--- config.mk ---
export PLATFORM = ihp-sg13g2
export DESIGN_NAME = sat_counter32
export DESIGN_NICKNAME = d
export VERILOG_FILES = /design/src/rtl/eth10g_rx_checker_sat_counter32.sv
export SDC_FILE = /design/constraint.sdc
export NUM_CORES = 1
export LEC_CHECK = 0
export ABC_AREA = 0
export ABC_CLOCK_PERIOD_IN_PS = 2000
export BUFFER_PORTS_ARGS = -buffer_cell sg13g2_buf_2
export CORE_ASPECT_RATIO = 1.1
export CORE_MARGIN = 20
export CORE_UTILIZATION = 50
export CTS_BUF_LIST = sg13g2_buf_8
export CTS_CLUSTER_SIZE = 6
export DETAILED_ROUTE_END_ITERATION = 8
export GPL_TIMING_DRIVEN = 0
export PLACE_DENSITY_LB_ADDON = 0.05
export RECOVER_POWER = 100
export SLEW_MARGIN = 25
export SYNTH_ARGS = -nofsm -noshare
export SYNTH_HDL_FRONTEND = slang
export SYNTH_SLANG_ARGS = --single-unit
--- constraint.sdc ---
create_clock -name clk -period 2 [get_ports clk]
set_input_delay 0 -clock clk [delete_from_list [all_inputs] [get_ports clk]]
set_output_delay 0 -clock clk [all_outputs]
set_load 0.05 [all_outputs]
--- src/rtl/eth10g_rx_checker_sat_counter32.sv ---
// 32-bit event counter that sticks at all-ones; clear beats a same-cycle increment.
module sat_counter32 (
  input  logic        clk,
  input  logic        rst,
  input  logic        inc,
  input  logic        clear,
  output logic [31:0] count
);

  logic [31:0] count_q, count_d;

  // Next count: clear first, otherwise increment unless already saturated.
  always_comb begin
    // NOTE: every variable gets a default before any branch so no latch is inferred.
    count_d = count_q;
    if (clear) begin
      count_d = '0;
    end else if (inc && (count_q != 32'hFFFF_FFFF)) begin
      count_d = count_q + 32'd1;
    end
  end

  // Count register with synchronous active-high reset.
  always_ff @(posedge clk) begin
    // NOTE: reset is synchronous, so it is tested inside the clocked block and
    // the flop is written with non-blocking assignments only.
    if (rst) begin
      count_q <= '0;
    end else begin
      count_q <= count_d;
    end
  end

  assign count = count_q;

endmodule

--- ihp-sg13g2_excerpts/config.mk ---
# Excerpt of ihp-sg13g2/config.mk
# The design's config.mk overrides what is set with ?=.
export DONT_USE_CELLS += \
sg13g2_lgcp_1 \
sg13g2_sighold \
sg13g2_slgcp_1 \
sg13g2_dfrbp_2
export MIN_ROUTING_LAYER    ?= Metal2
export MAX_ROUTING_LAYER    ?= Metal5
--- ihp-sg13g2_excerpts/tech.lef ---
# Excerpt of ihp-sg13g2/lef/sg13g2_tech.lef
LAYER Metal1
  TYPE ROUTING ;
  DIRECTION HORIZONTAL ;
  PITCH 0.42 ;
  WIDTH 0.16 ;
END Metal1
LAYER Metal2
  TYPE ROUTING ;
  DIRECTION VERTICAL ;
  PITCH 0.48 ;
  WIDTH 0.20 ;
END Metal2
LAYER Metal3
  TYPE ROUTING ;
  DIRECTION HORIZONTAL ;
  PITCH 0.42 ;
  WIDTH 0.20 ;
END Metal3
LAYER Metal4
  TYPE ROUTING ;
  DIRECTION VERTICAL ;
  PITCH 0.48 ;
  WIDTH 0.20 ;
END Metal4
LAYER Metal5
  TYPE ROUTING ;
  DIRECTION HORIZONTAL ;
  PITCH 0.42 ;
  WIDTH 0.20 ;
END Metal5
# Excerpt of ihp-sg13g2/lef/sg13g2_stdcell.lef
SITE CoreSite
  CLASS CORE ;
  SIZE 0.48 BY 3.78 ;
END CoreSite
--- ihp-sg13g2_excerpts/setRC.tcl ---
# Excerpt of ihp-sg13g2/setRC.tcl
# kohm/um and pF/um, for estimates until the routed wires are extracted.
set_layer_rc -layer Metal2 -resistance 2.53519E-03 -capacitance 1.69121E-04
set_layer_rc -layer Metal3 -resistance 1.54329E-03 -capacitance 1.82832E-04
set_layer_rc -layer Metal4 -resistance 6.31424E-04 -capacitance 1.66454E-04
set_layer_rc -layer Metal5 -resistance 6.84051E-04 -capacitance 8.57431E-05
set_wire_rc -signal -resistance 2.07259E-03 -capacitance 1.73072E-04
set_wire_rc -clock -resistance 2.48603E-03 -capacitance 1.44812E-04
--- ihp-sg13g2_excerpts/cells.lib ---
/* Excerpt of the cell library that the flow read, with its values unchanged. It holds, for a
   selection of cell families, the type with the most total area after synthesis of the first run.
   It also covers part of the worst setup path after synthesis of the first run. Some of that path's
   arcs have their delay table, with only the index points near the path's slews and loads. Where
   several tables fit an arc's edges, the slowest sets its delay; tables that set no delay on this
   path are left out. The other tables are samples, cut to their first index points. Other cells,
   attributes and tables are omitted. */
/* ihp-sg13g2/lib/sg13g2_stdcell_typ_1p20V_25C.lib */
library (sg13g2_stdcell_typ_1p20V_25C) {
  delay_model : table_lookup;
  capacitive_load_unit (1,pf);
  leakage_power_unit : "1pW";
  time_unit : "1ns";
  voltage_unit : "1V";
  nom_temperature : 25;
  nom_voltage : 1.2;
  operating_conditions (sg13g2_stdcell_typ_1p20V_25C) {
    process : 1;
    temperature : 25;
    voltage : 1.2;
  }
  lu_table_template (TIMING_DELAY_7x7ds1) {
    variable_1 : input_net_transition;
    variable_2 : total_output_net_capacitance;
  }
  power_lut_template (passive_POWER_7x1ds1) {
    variable_1 : input_transition_time;
  }
  cell (sg13g2_a21oi_1) {
    area : 9.072;
    cell_leakage_power : 114.477;
    pin (Y) {
      direction : "output";
      function : "!((A1*A2)+B1)";
      max_capacitance : 0.3;
    }
    pin (A1) {
      direction : "input";
      capacitance : 0.00301392;
      rise_capacitance : 0.00298592;
      fall_capacitance : 0.00304192;
    }
    pin (A2) {
      direction : "input";
      capacitance : 0.00304949;
      rise_capacitance : 0.00309582;
      fall_capacitance : 0.00300316;
    }
    pin (B1) {
      direction : "input";
      capacitance : 0.00287829;
      rise_capacitance : 0.0029488;
      fall_capacitance : 0.00280779;
    }
  }
  cell (sg13g2_dfrbpq_1) {
    area : 48.9888;
    cell_leakage_power : 510.516;
    pin (Q) {
      direction : "output";
      function : "IQ";
      max_capacitance : 0.3;
      timing () {
        related_pin : "CLK";
        timing_sense : non_unate;
        timing_type : rising_edge;
        cell_rise (TIMING_DELAY_7x7ds1) {
          index_1 ("0.0186, 0.0966, 0.174");
          index_2 ("0.039, 0.0648, 0.108");
          values ( \
            "0.264872, 0.336742, 0.456284", \
            "0.303134, 0.374646, 0.494267", \
            "0.328671, 0.400172, 0.519756" \
          );
        }
      }
    }
    pin (CLK) {
      direction : "input";
      capacitance : 0.00276968;
      rise_capacitance : 0.00296935;
      fall_capacitance : 0.00253673;
      internal_power () {
        rise_power (passive_POWER_7x1ds1) {
          index_1 ("0.0186, 0.0966, 0.174");
          values ( \
            "0.0110468, 0.0106605, 0.0106869" \
          );
        }
      }
    }
    pin (D) {
      direction : "input";
      capacitance : 0.00141962;
      rise_capacitance : 0.00140953;
      fall_capacitance : 0.00142972;
    }
    pin (RESET_B) {
      direction : "input";
      capacitance : 0.00508666;
      rise_capacitance : 0.00509659;
      fall_capacitance : 0.00507838;
    }
    ff (IQ,IQN) {
      clear : "RESET_B'";
      clocked_on : "CLK";
      next_state : "D";
    }
  }
  cell (sg13g2_nand4_1) {
    area : 10.8864;
    pin (Y) {
      direction : "output";
      function : "!(A*B*C*D)";
      max_capacitance : 0.3;
      timing () {
        related_pin : "A";
        timing_sense : negative_unate;
        timing_type : combinational;
        cell_fall (TIMING_DELAY_7x7ds1) {
          index_1 ("0.174, 0.3294, 0.6408");
          index_2 ("0.001, 0.0234, 0.039");
          values ( \
            "0.101703, 0.302745, 0.426483", \
            "0.128065, 0.362824, 0.492718", \
            "0.166688, 0.458366, 0.607765" \
          );
        }
      }
    }
    pin (A) {
      direction : "input";
      capacitance : 0.00287103;
      rise_capacitance : 0.00290247;
      fall_capacitance : 0.00283958;
    }
    pin (B) {
      direction : "input";
      capacitance : 0.00301034;
      rise_capacitance : 0.00310698;
      fall_capacitance : 0.00291369;
    }
    pin (C) {
      direction : "input";
      capacitance : 0.00302907;
      rise_capacitance : 0.00313842;
      fall_capacitance : 0.00291972;
    }
    pin (D) {
      direction : "input";
      capacitance : 0.00299934;
      rise_capacitance : 0.00312127;
      fall_capacitance : 0.00287742;
    }
  }
  cell (sg13g2_nor4_2) {
    area : 21.7728;
    pin (Y) {
      direction : "output";
      function : "!(A+B+C+D)";
      max_capacitance : 0.6;
      timing () {
        related_pin : "A";
        timing_sense : negative_unate;
        timing_type : combinational;
        cell_rise (TIMING_DELAY_7x7ds1) {
          index_1 ("0.174, 0.3294");
          index_2 ("0.001, 0.0468, 0.078");
          values ( \
            "0.153314, 0.431654, 0.616906", \
            "0.175937, 0.465974, 0.651832" \
          );
        }
      }
    }
    pin (A) {
      direction : "input";
      capacitance : 0.00575888;
      rise_capacitance : 0.00569235;
      fall_capacitance : 0.0058254;
    }
    pin (B) {
      direction : "input";
      capacitance : 0.00571716;
      rise_capacitance : 0.00569981;
      fall_capacitance : 0.0057345;
    }
    pin (C) {
      direction : "input";
      capacitance : 0.00567206;
      rise_capacitance : 0.00570015;
      fall_capacitance : 0.00564397;
    }
    pin (D) {
      direction : "input";
      capacitance : 0.00553397;
      rise_capacitance : 0.00571868;
      fall_capacitance : 0.00534926;
    }
  }
  cell (sg13g2_o21ai_1) {
    area : 9.072;
    cell_leakage_power : 126.64;
    pin (Y) {
      direction : "output";
      function : "!((A1+A2)*B1)";
      max_capacitance : 0.3;
      timing () {
        related_pin : "B1";
        timing_sense : negative_unate;
        timing_type : combinational;
        when : "(!A1 * A2)";
        cell_rise (TIMING_DELAY_7x7ds1) {
          index_1 ("0.0186, 0.0966, 0.174");
          index_2 ("0.001, 0.0234, 0.039");
          values ( \
            "0.0262113, 0.103863, 0.156151", \
            "0.049992, 0.147256, 0.200681", \
            "0.0625123, 0.18345, 0.241251" \
          );
        }
        cell_fall (TIMING_DELAY_7x7ds1) {
          index_1 ("0.174, 0.3294, 0.6408");
          index_2 ("0.001, 0.0234");
          values ( \
            "0.0623565, 0.198658", \
            "0.0764785, 0.250706", \
            "0.0946925, 0.325776" \
          );
        }
      }
    }
    pin (A1) {
      direction : "input";
      capacitance : 0.00337155;
      rise_capacitance : 0.00346418;
      fall_capacitance : 0.00327892;
    }
    pin (A2) {
      direction : "input";
      capacitance : 0.0033406;
      rise_capacitance : 0.00352754;
      fall_capacitance : 0.00315366;
    }
    pin (B1) {
      direction : "input";
      capacitance : 0.00320963;
      rise_capacitance : 0.00329962;
      fall_capacitance : 0.00311964;
    }
  }
  cell (sg13g2_or4_1) {
    area : 14.5152;
    pin (X) {
      direction : "output";
      function : "(A+B+C+D)";
      max_capacitance : 0.3;
      timing () {
        related_pin : "D";
        timing_sense : positive_unate;
        timing_type : combinational;
        cell_fall (TIMING_DELAY_7x7ds1) {
          index_1 ("0.0966, 0.174, 0.3294");
          index_2 ("0.001, 0.0234, 0.039");
          values ( \
            "0.166576, 0.253652, 0.295168", \
            "0.190548, 0.278023, 0.319844", \
            "0.228767, 0.317814, 0.359922" \
          );
        }
      }
    }
    pin (A) {
      direction : "input";
      capacitance : 0.00258785;
      rise_capacitance : 0.00260102;
      fall_capacitance : 0.00257468;
    }
    pin (B) {
      direction : "input";
      capacitance : 0.00249715;
      rise_capacitance : 0.00253225;
      fall_capacitance : 0.00246206;
    }
    pin (C) {
      direction : "input";
      capacitance : 0.00246439;
      rise_capacitance : 0.00251537;
      fall_capacitance : 0.00241342;
    }
    pin (D) {
      direction : "input";
      capacitance : 0.00238229;
      rise_capacitance : 0.00248657;
      fall_capacitance : 0.00227801;
    }
  }
}
# Word-level counts from Yosys, hierarchy flattened
# Cells that the tools add are included.
# op_classes
add_sub_neg	1
reduce_logical	2
n_eq_ne	1
# ops
cell	count
$add A32 B1 Y32 const B	1
$ne A32 B32 Y1 const B	1
$reduce_or A2 Y1	1
$logic_and A1 B1 Y1	1
# word_totals
out_inout_bits	32
in_bits	4
ff_bits	32
elab_cells	5

# Logic depth before layout (Yosys ltp)
# Gate-level depths: netlist of the first run.
# depth
ltp_word	2
depth_mapped	7

# Least setup slack after synthesis of the first run
# No wires, ideal clock.
# synth_timing
path_type	reg-to-reg
from	register count_q[0], in the netlist count[0]
to	register count_q[15], in the netlist count[15]
path_stages_with_launch	6
slack_ns	0.458
path_buffers	0
t_arrival_ns	1.414
required_time_ns	1.872
setup_ns	0.128
path_cell_list	dfrbpq_1 nand4_1 nor4_2 o21ai_1 or4_1 o21ai_1
# synth_via
elab_chain_cells	2
word_cells_on_any_way	3
# synth_lines
element	line_no	text
start, declared	10	logic [31:0] count_q, count_d;
start signal, assigned	30	count_q <= count_d;
branches (longest 2 deep; another with $add A32 B1 Y32)	--	
# Several ways; the timed one is not identified.
# A chain may end at the register's enable or synchronous reset.

# Worst setup path in the final report of the first run
# layout_timing
from	register count_q[0], in the netlist count[0]
to	register count_q[20], in the netlist count[20]
# Same word-level chain as after synthesis.

# Cells and area after synthesis of the first run, for the excerpt's cell types
# synth_cell_usage
cell_type	count	total_area_um2
dfrbpq_1	32	1567.6
o21ai_1	22	199.6
a21oi_1	20	181.4
nand4_1	13	141.5
nor4_2	3	65.3
or4_1	2	29.0
other types (18)	115	1094.1
total	207	3278.6

# Cell delays on the worst setup path before layout of the first run
# No wires, ideal clock.
# synth_launch
path_type	reg-to-reg
launch_clk_at_ns	0.0000
# synth_path_arcs
cell_type	pins	edge_in_out	input_slew_ns	fanout	load_pF	cell_delay_ns	out_arrival_ns
dfrbpq_1	CLK to Q	rise to rise	0.0000	7	0.0672	0.3344	0.3344
nand4_1	A to Y	rise to fall	0.2788	4	0.0178	0.2872	0.6216
nor4_2	A to Y	fall to rise	0.2569	9	0.0276	0.3307	0.9523
o21ai_1	B1 to Y	rise to fall	0.3037	7	0.0211	0.2249	1.1773
or4_1	D to X	fall to fall	0.1814	1	0.0031	0.2007	1.3779
o21ai_1	B1 to Y	fall to rise	0.0444	1	0.0014	0.0356	1.4135
# synth_path_end
t_arrival_ns	1.4135
required_time_ns	1.8715
slack_ns	0.4580

==> results of run 1 <==
==> path summary, 6_finish.rpt <==
check | from | endpoint | cells after the start
setup / recovery | count[0] | count[20] | 5
hold / removal | inc | count[0] | 3
setup reg to reg | count[0] | count[20] | 5
hold reg to reg | count[6] | count[6] | 2
==> metal layers <==
metal   routed length (um)  vias up  GRT usage (%)  share of wire, %
Metal1                   -      919              -                 -
Metal2                3650      780           17.0                56
Metal3                2710       20           9.76                42
Metal4                 100        0              0               1.5
Metal5                   0        -              0                 0
==> stage by stage <==
stage	total power [mW]	hold slack, ps
2_1_floorplan	0.892	110
3_3_place_gp	0.900	230
3_5_place_dp	0.901	225
4_1_cts	1.41	44.9
5_1_grt	1.44	76.0
6_report	1.40	62.8
==> cell usage in the layout, fill, tap and decap left out <==
master / netlist / routed
and2_1: 2 / 2
nand3_1: 16 / 16
and4_1: 8 / 8
and3_1: 6 / 6
inv_1: 8 / 8
o21ai_1: 22 / 22
or4_1: 2 / 2
a221oi_1: 1 / 1
xor2_1: 4 / 4
buf_1: 7 / 46
nand2b_1: 1 / 1
or2_1: 1 / 1
nor3_1: 8 / 8
nand2_1: 16 / 16
buf_8: 0 / 9
nor4_1: 1 / 3
nor2_1: 18 / 18
nor4_2: 3 / 1
buf_2: 0 / 3
dfrbpq_1: 32 / 32
xnor2_1: 2 / 2
nor2b_1: 1 / 1
tiehi: 1 / 32
or3_1: 14 / 14
nand4_1: 13 / 13
a21oi_1: 20 / 20
==> power groups by stage <==
stage | registers [mW] | logic (mW) | clock network, mW
after floorplan | 0.878 | 0.0134 | 0
after global placement | 0.877 | 0.0232 | 0
after detailed placement | 0.877 | 0.0242 | 0
after CTS | 0.869 | 0.0243 | 0.517
after global routing | 0.869 | 0.0290 | 0.541
final | 0.870 | 0.0252 | 0.503
==> logic make-up (layout without fill, tap and decap cells) <==
family | count (synthesis) | count (layout)
buf+inv | 15 | 66
other cells | 1 | 32
xor+xnor | 6 | 6
flops | 32 | 32
simple gates | 110 | 110
compound gates | 43 | 43
==> worst max-delay path, stage by stage (launching register included) <==
cell and delay [ps]:
dfrbpq_1 230, nand4_1 260, nor4_1 590, nand3_1 230, or3_1 170, a21oi_1 80
==> area by class of cell <==
| cell class | count | area [sq um] |
|---|---|---|
| buffer | 7 | 50.8 |
| fill | 341 | 2090 |
| tie | 32 | 232 |
| multi-input combinational | 159 | 1590 |
| timing repair buffer | 42 | 310 |
| sequential | 32 | 1570 |
| inverter | 8 | 43.5 |
| clock buffer | 9 | 212 |
==> impl_results.md, run 1 <==
- Final worst path period share: 84.8%
- Synth Area per Inst: approximately 16 sq um
- RSZ-0062 raised after global routing: no
- Setup violations, final: 0
- CP Launch Type: flip-flop
- Main area contributors after synthesis: dfrbpq_1 48%, o21ai_1 6.1%, a21oi_1 5.5%
- Layout cell share with drive strength beyond 1: 4.50%
- First DRT Iteration DRCs: 126
- Total placed cells including tap cells: 280
- Core Area: 6100 sq um
- Dominant synthesized flop cell: dfrbpq_1
- XOR/XNOR share of the synthesized area: 2.66%
- CTS sink count: 32
- Worst-case clock skew: about 2.8 ps
- Placement Setup Slack: ~390 ps
- Max FFs per register: 32
- Clock latency on the worst-skew pair: ~170 ps
- Simple-gate share of the synthesized area: ~34%
- CP Capture Type: flip-flop
- Min Clock Period, post-route: about 1700 ps
- Initial antenna violation count: 0
- P per Cell Area: 349 nW/um^2
- Int Pwr: roughly 1.2 mW
- CTS tree: built
- Sw Ratio: 13.9%
- Worst Path Arrival: roughly 1700 ps
- First-pass GRT wire length: roughly 10,000 um
- Hpwl dp: around 4900 um
- Post-synth top cells: 32 x dfrbpq_1, 22 x o21ai_1, 20 x a21oi_1
- Post-CTS setup buffers: 0
- Complex-gate fraction of the synthesized area: around an eighth
- Hold Path Class: in2reg
- Post-DRT Antenna Nets: 0
- Yosys Warn Count: 1
- Sequential power share: roughly 62%
- Mapped Cells: between 200 and 250
- Hold Buf Count CTS: 0
- Synth cell types: 24
- Most common cell in the netlist: dfrbpq_1
- Total GRT Usage: roughly 6.5%
- Final core occ: between 60% and 70%
- Slew at the pin closest to its max-slew limit: about 630 ps
- Die area: between 10,000 and 15,000 sq um
- Worst Path Required: roughly 2000 ps
- Outcome: completed
- Yosys reg bits: 32
- Post-route cell area: 4000 sq um
- Post-DP Area: 3870 sq um
- Tapcell count: 0
- Drt drc: 0
- Die W: 117 um
- Vias in the first global route: approximately 1,700
- H-tree depth: 3
- Max-slew headroom: 74.8%
- Final hold viol count: 0
- Total number of vias: about 1,700
- Fmax: ~590 MHz
- Syn-to-layout area delta: 22.1%
- Register area share after synthesis: a little under half
- Clock transition at the registers of the reported paths: roughly 20 ps
- Clock Power Share: a little over a third
- Total CTS buffers: 9
- GRT overflow: 0
- Mux contribution to synthesized area: 0%
- Final WL: between 6000 and 7000 um
- Rows: 21
- Pleak: roughly 140 nW
- Max-fanout violation count: 0
- I/O Pins: 36
- Per-cell routed wire length: between 20 and 25 um
- Placer Congestion: approximately 0.50
- Comb power frac: 1.8%
- Clk root buf: buf_8
- Largest net degree at the start of global routing: 9
- Max-cap violation count: 0
- Port bufs: 35
- Synth top area share: 47.8%
- Die height: ~120 um
- Critical setup path kind: reg2reg
- Vias/cell: around 5.9
- Flop2flop setup slack: around 300 ps
- Post-Route Setup TNS: 0 ps
- Largest family of logic cells by synthesized area: simple AND/OR/NAND/NOR gates
- Fin. max-slew vios: 0
- Layout Nets: about 300
- Synth area leader: dfrbpq_1
- P_sw: 0.195 mW
- Post-CTS sizing: 0
- Post-route insts no fill: ~290
- Worst vdd ir: approximately 2500 uV
- Post-synthesis cell area: 3280 sq um
- Initial core utilization: roughly 54%
- Max clock buf depth: 2
- Number of diodes: 0
- Crit path setup slack, layout: about 300 ps
- First drt pass iteration count: 4
- Crit-path max FO: 7
Note: power is estimated with default switching activity, not from simulation.
==> run 2, diff against run 1 <==
ABC_AREA = 1   (was 0)
ABC_CLOCK_PERIOD_IN_PS = 1750   (was 2000)
clock period = 1.75 ns   (was 2 ns; I/O delays follow)
==> impl_results.md, run 2 <==
- Clock latency on the worst-skew pair: approximately 170 ps
- Worst hold start: clear
- Final core occ: between 70% and 80%
- Metal3 wire len: ~3100 um
- XOR/XNOR share of the synthesized area: slightly above 8%
- First drt pass iteration count: 4
- Number of diodes: 0
- Wire length on Metal2: roughly 4500 um
- Mux contribution to synthesized area: 0%
- Die area: 16,000 sq um
- Violated checks: setup timing
- Main area contributors after synthesis: dfrbpq_1 42%, nand2_1 9.4%, nor2_1 7.4%
- Clk root buf: buf_8
- Vias in the first global route: around 2,000
- Fin. max-slew vios: 0
- Simple-gate share of the synthesized area: 36.6%
- Synth cell types: 23
- WL Metal4: roughly 260 um
- Min Clock Period, post-route: ~2100 ps
- Synth top area share: 42.1%
- Reg-to-reg startpoint: count[2]
- P per Cell Area: roughly 340 nW/um^2
- Max FFs per register: 32
- Layout cell share with drive strength beyond 1: 20.9%
- Complex-gate fraction of the synthesized area: approximately 3.2%
- H-tree depth: 3
- Die height: approximately 130 um
- Critical setup path kind: reg2reg
- Final worst path period share: 122%
- CP Capture Type: flip-flop
- Initial antenna violation count: 0
- Fin Hold WS: 100 ps
- Syn-to-layout area delta: 42.2%
- Placer Congestion: 0.494
- Max-fanout violation count: 0
- Mapped Cells: around 260
- Slew at the pin closest to its max-slew limit: 274 ps
- Rows: 23
- Hold Path Class: in2reg
- Crit-path max FO: 8
- Final hold viol count: 0
- Clock transition at the registers of the reported paths: 30 ps
- Port bufs: 34
- Post-route cell area: about 5300 sq um
- Max-cap violation count: 0
- Synth area leader: dfrbpq_1
- Outcome: complete, but fails checks
- Worst-case clock skew: roughly 3.8 ps
- Tapcell count: 0
- Post-DRT Antenna Nets: 0
- RSZ-0062 raised after global routing: yes
- Core Area: 7140 sq um
- Largest family of logic cells by synthesized area: simple AND/OR/NAND/NOR gates
- Fmax: 467 MHz
- Leading cell type in the layout, fill and taps excluded: buf_1
- Pleak: 155 nW
- Max-slew headroom: between 80% and 90%
- GRT overflow: 0
- Most frequent cells in the layout: 77 x buf_1, 39 x nand2_1, 34 x nor2_1, 32 x tiehi, 29 x nand3_1
- CTS tree: built
- Total Power: ~1.8 mW
- Worst Path Required: between 1500 and 2000 ps
- Setup violations, final: 32
- Final WL: ~7800 um
- I/O Pins: 36
- Post-Route Setup TNS: -11,140 ps
- First DRT Iteration DRCs: between 80 and 90
- Register area share after synthesis: a little over two fifths
- Drt drc: 0
- Die W: about 120 um
- Largest net degree at the start of global routing: 9
- Hpwl dp: approximately 5300 um
- Post-synthesis cell area: 3720 sq um
- Total GRT Usage: about 7.0%
- Dominant synthesized flop cell: dfrbpq_1
- Yosys Warn Count: 1
- First-pass GRT wire length: 12,200 um
- Layout Nets: 400
- CP Launch Type: flip-flop
- Worst Path Arrival: 2190 ps
- Total number of vias: 1,986
- Initial core utilization: 52.1%
- Post-DP Area: roughly 4400 sq um
- Most common cell in the netlist: nand2_1
- Max clock buf depth: 2
- CP Launch Point: count[2]
- Synth Area per Inst: roughly 14 sq um
- Total CTS buffers: 9
- Worst vdd ir: 5500 uV
- Yosys reg bits: 32
- Crit path setup slack, layout: -391 ps
- CTS sink count: 32
- Per-cell routed wire length: between 15 and 20 um
- Hold Buf Count CTS: 0
- Post-synth top cells: 48 x nand2_1, 38 x nor2_1, 32 x dfrbpq_1
- Vias/cell: 4.95
[run 2: power by group]
group | total, mW | switching (mW) | internal [mW]
Sequential | 1.02 | 0.0109 | 1.01
Clock | 0.614 | 0.225 | 0.389
Combinational | 0.170 | 0.101 | 0.0692
Total | 1.81 | 0.337 | 1.47
[run 2: area by class of cell]
type	instances	area, sq um
multi-input cells	192	1850
fillers	328	1840
flip-flops and latches	32	1570
repair buffers	95	976
plain buffers	11	270
tie cells	32	232
clock buffers	9	212
inverters	23	138
clock inverters	7	38.1
[run 2: layer usage]
layer   vias to the layer above  track usage [%]  part of all wire (%)
Metal2                      841             18.1                    57
Metal3                       47             10.5                    39
Metal1                     1098                -                     -
Metal4                        0                0                   3.3
Metal5                        -                0                     0
[run 2: cell families (layout without fill, tap and decap cells)]
group,after synthesis,count (layout)
AOI/OAI and AO/OA,13,13
DFF,32,32
and+or+nand+nor,158,158
xor gates and xnor gates,21,21
other,1,32
buffers and inverters,34,145
[run 2: repair_timing]
item                                    in CTS  in global routing
pin swaps                                   17                 18
endpoints found under the setup margin      32                 32
resized for setup                           40                 10
hold endpoints to repair                     0                  0
setup buffers                               45                 15
[run 2: worst max-delay path: stages, from the launching register on]
cell	delay, ps
dfrbpq_2	200
inv_4	30
nor3_2	110
nand4_1	190
nor3_2	130
nand4_1	140
buf_2	120
nor3_2	90
nand4_1	110
buf_2	120
nor3_2	80
nand4_1	170
buf_4	140
buf_16	80
buf_16	70
buf_16	70
nand3_1	40
nand2_1	60
nor2_1	70
[run 2: worst paths after layout]
kind                             endpoint  slack [ps]  cells past startpoint
worst max-delay path            count[20]        -390                     18
worst min-delay path            count[29]         100                      4
worst max register to register  count[20]        -390                     18
worst min register to register  count[31]         310                      2
[run 2: per-stage QoR]
| stage | setup slack, ps | std cells |
|---|---|---|
| 6_report | -391 | 401 |
| 4_1_cts | -461 | 392 |
| 3_5_place_dp | -1330 | 336 |
| 2_1_floorplan | -546 | 290 |
| 3_3_place_gp | -866 | 324 |
| 5_1_grt | -557 | 401 |
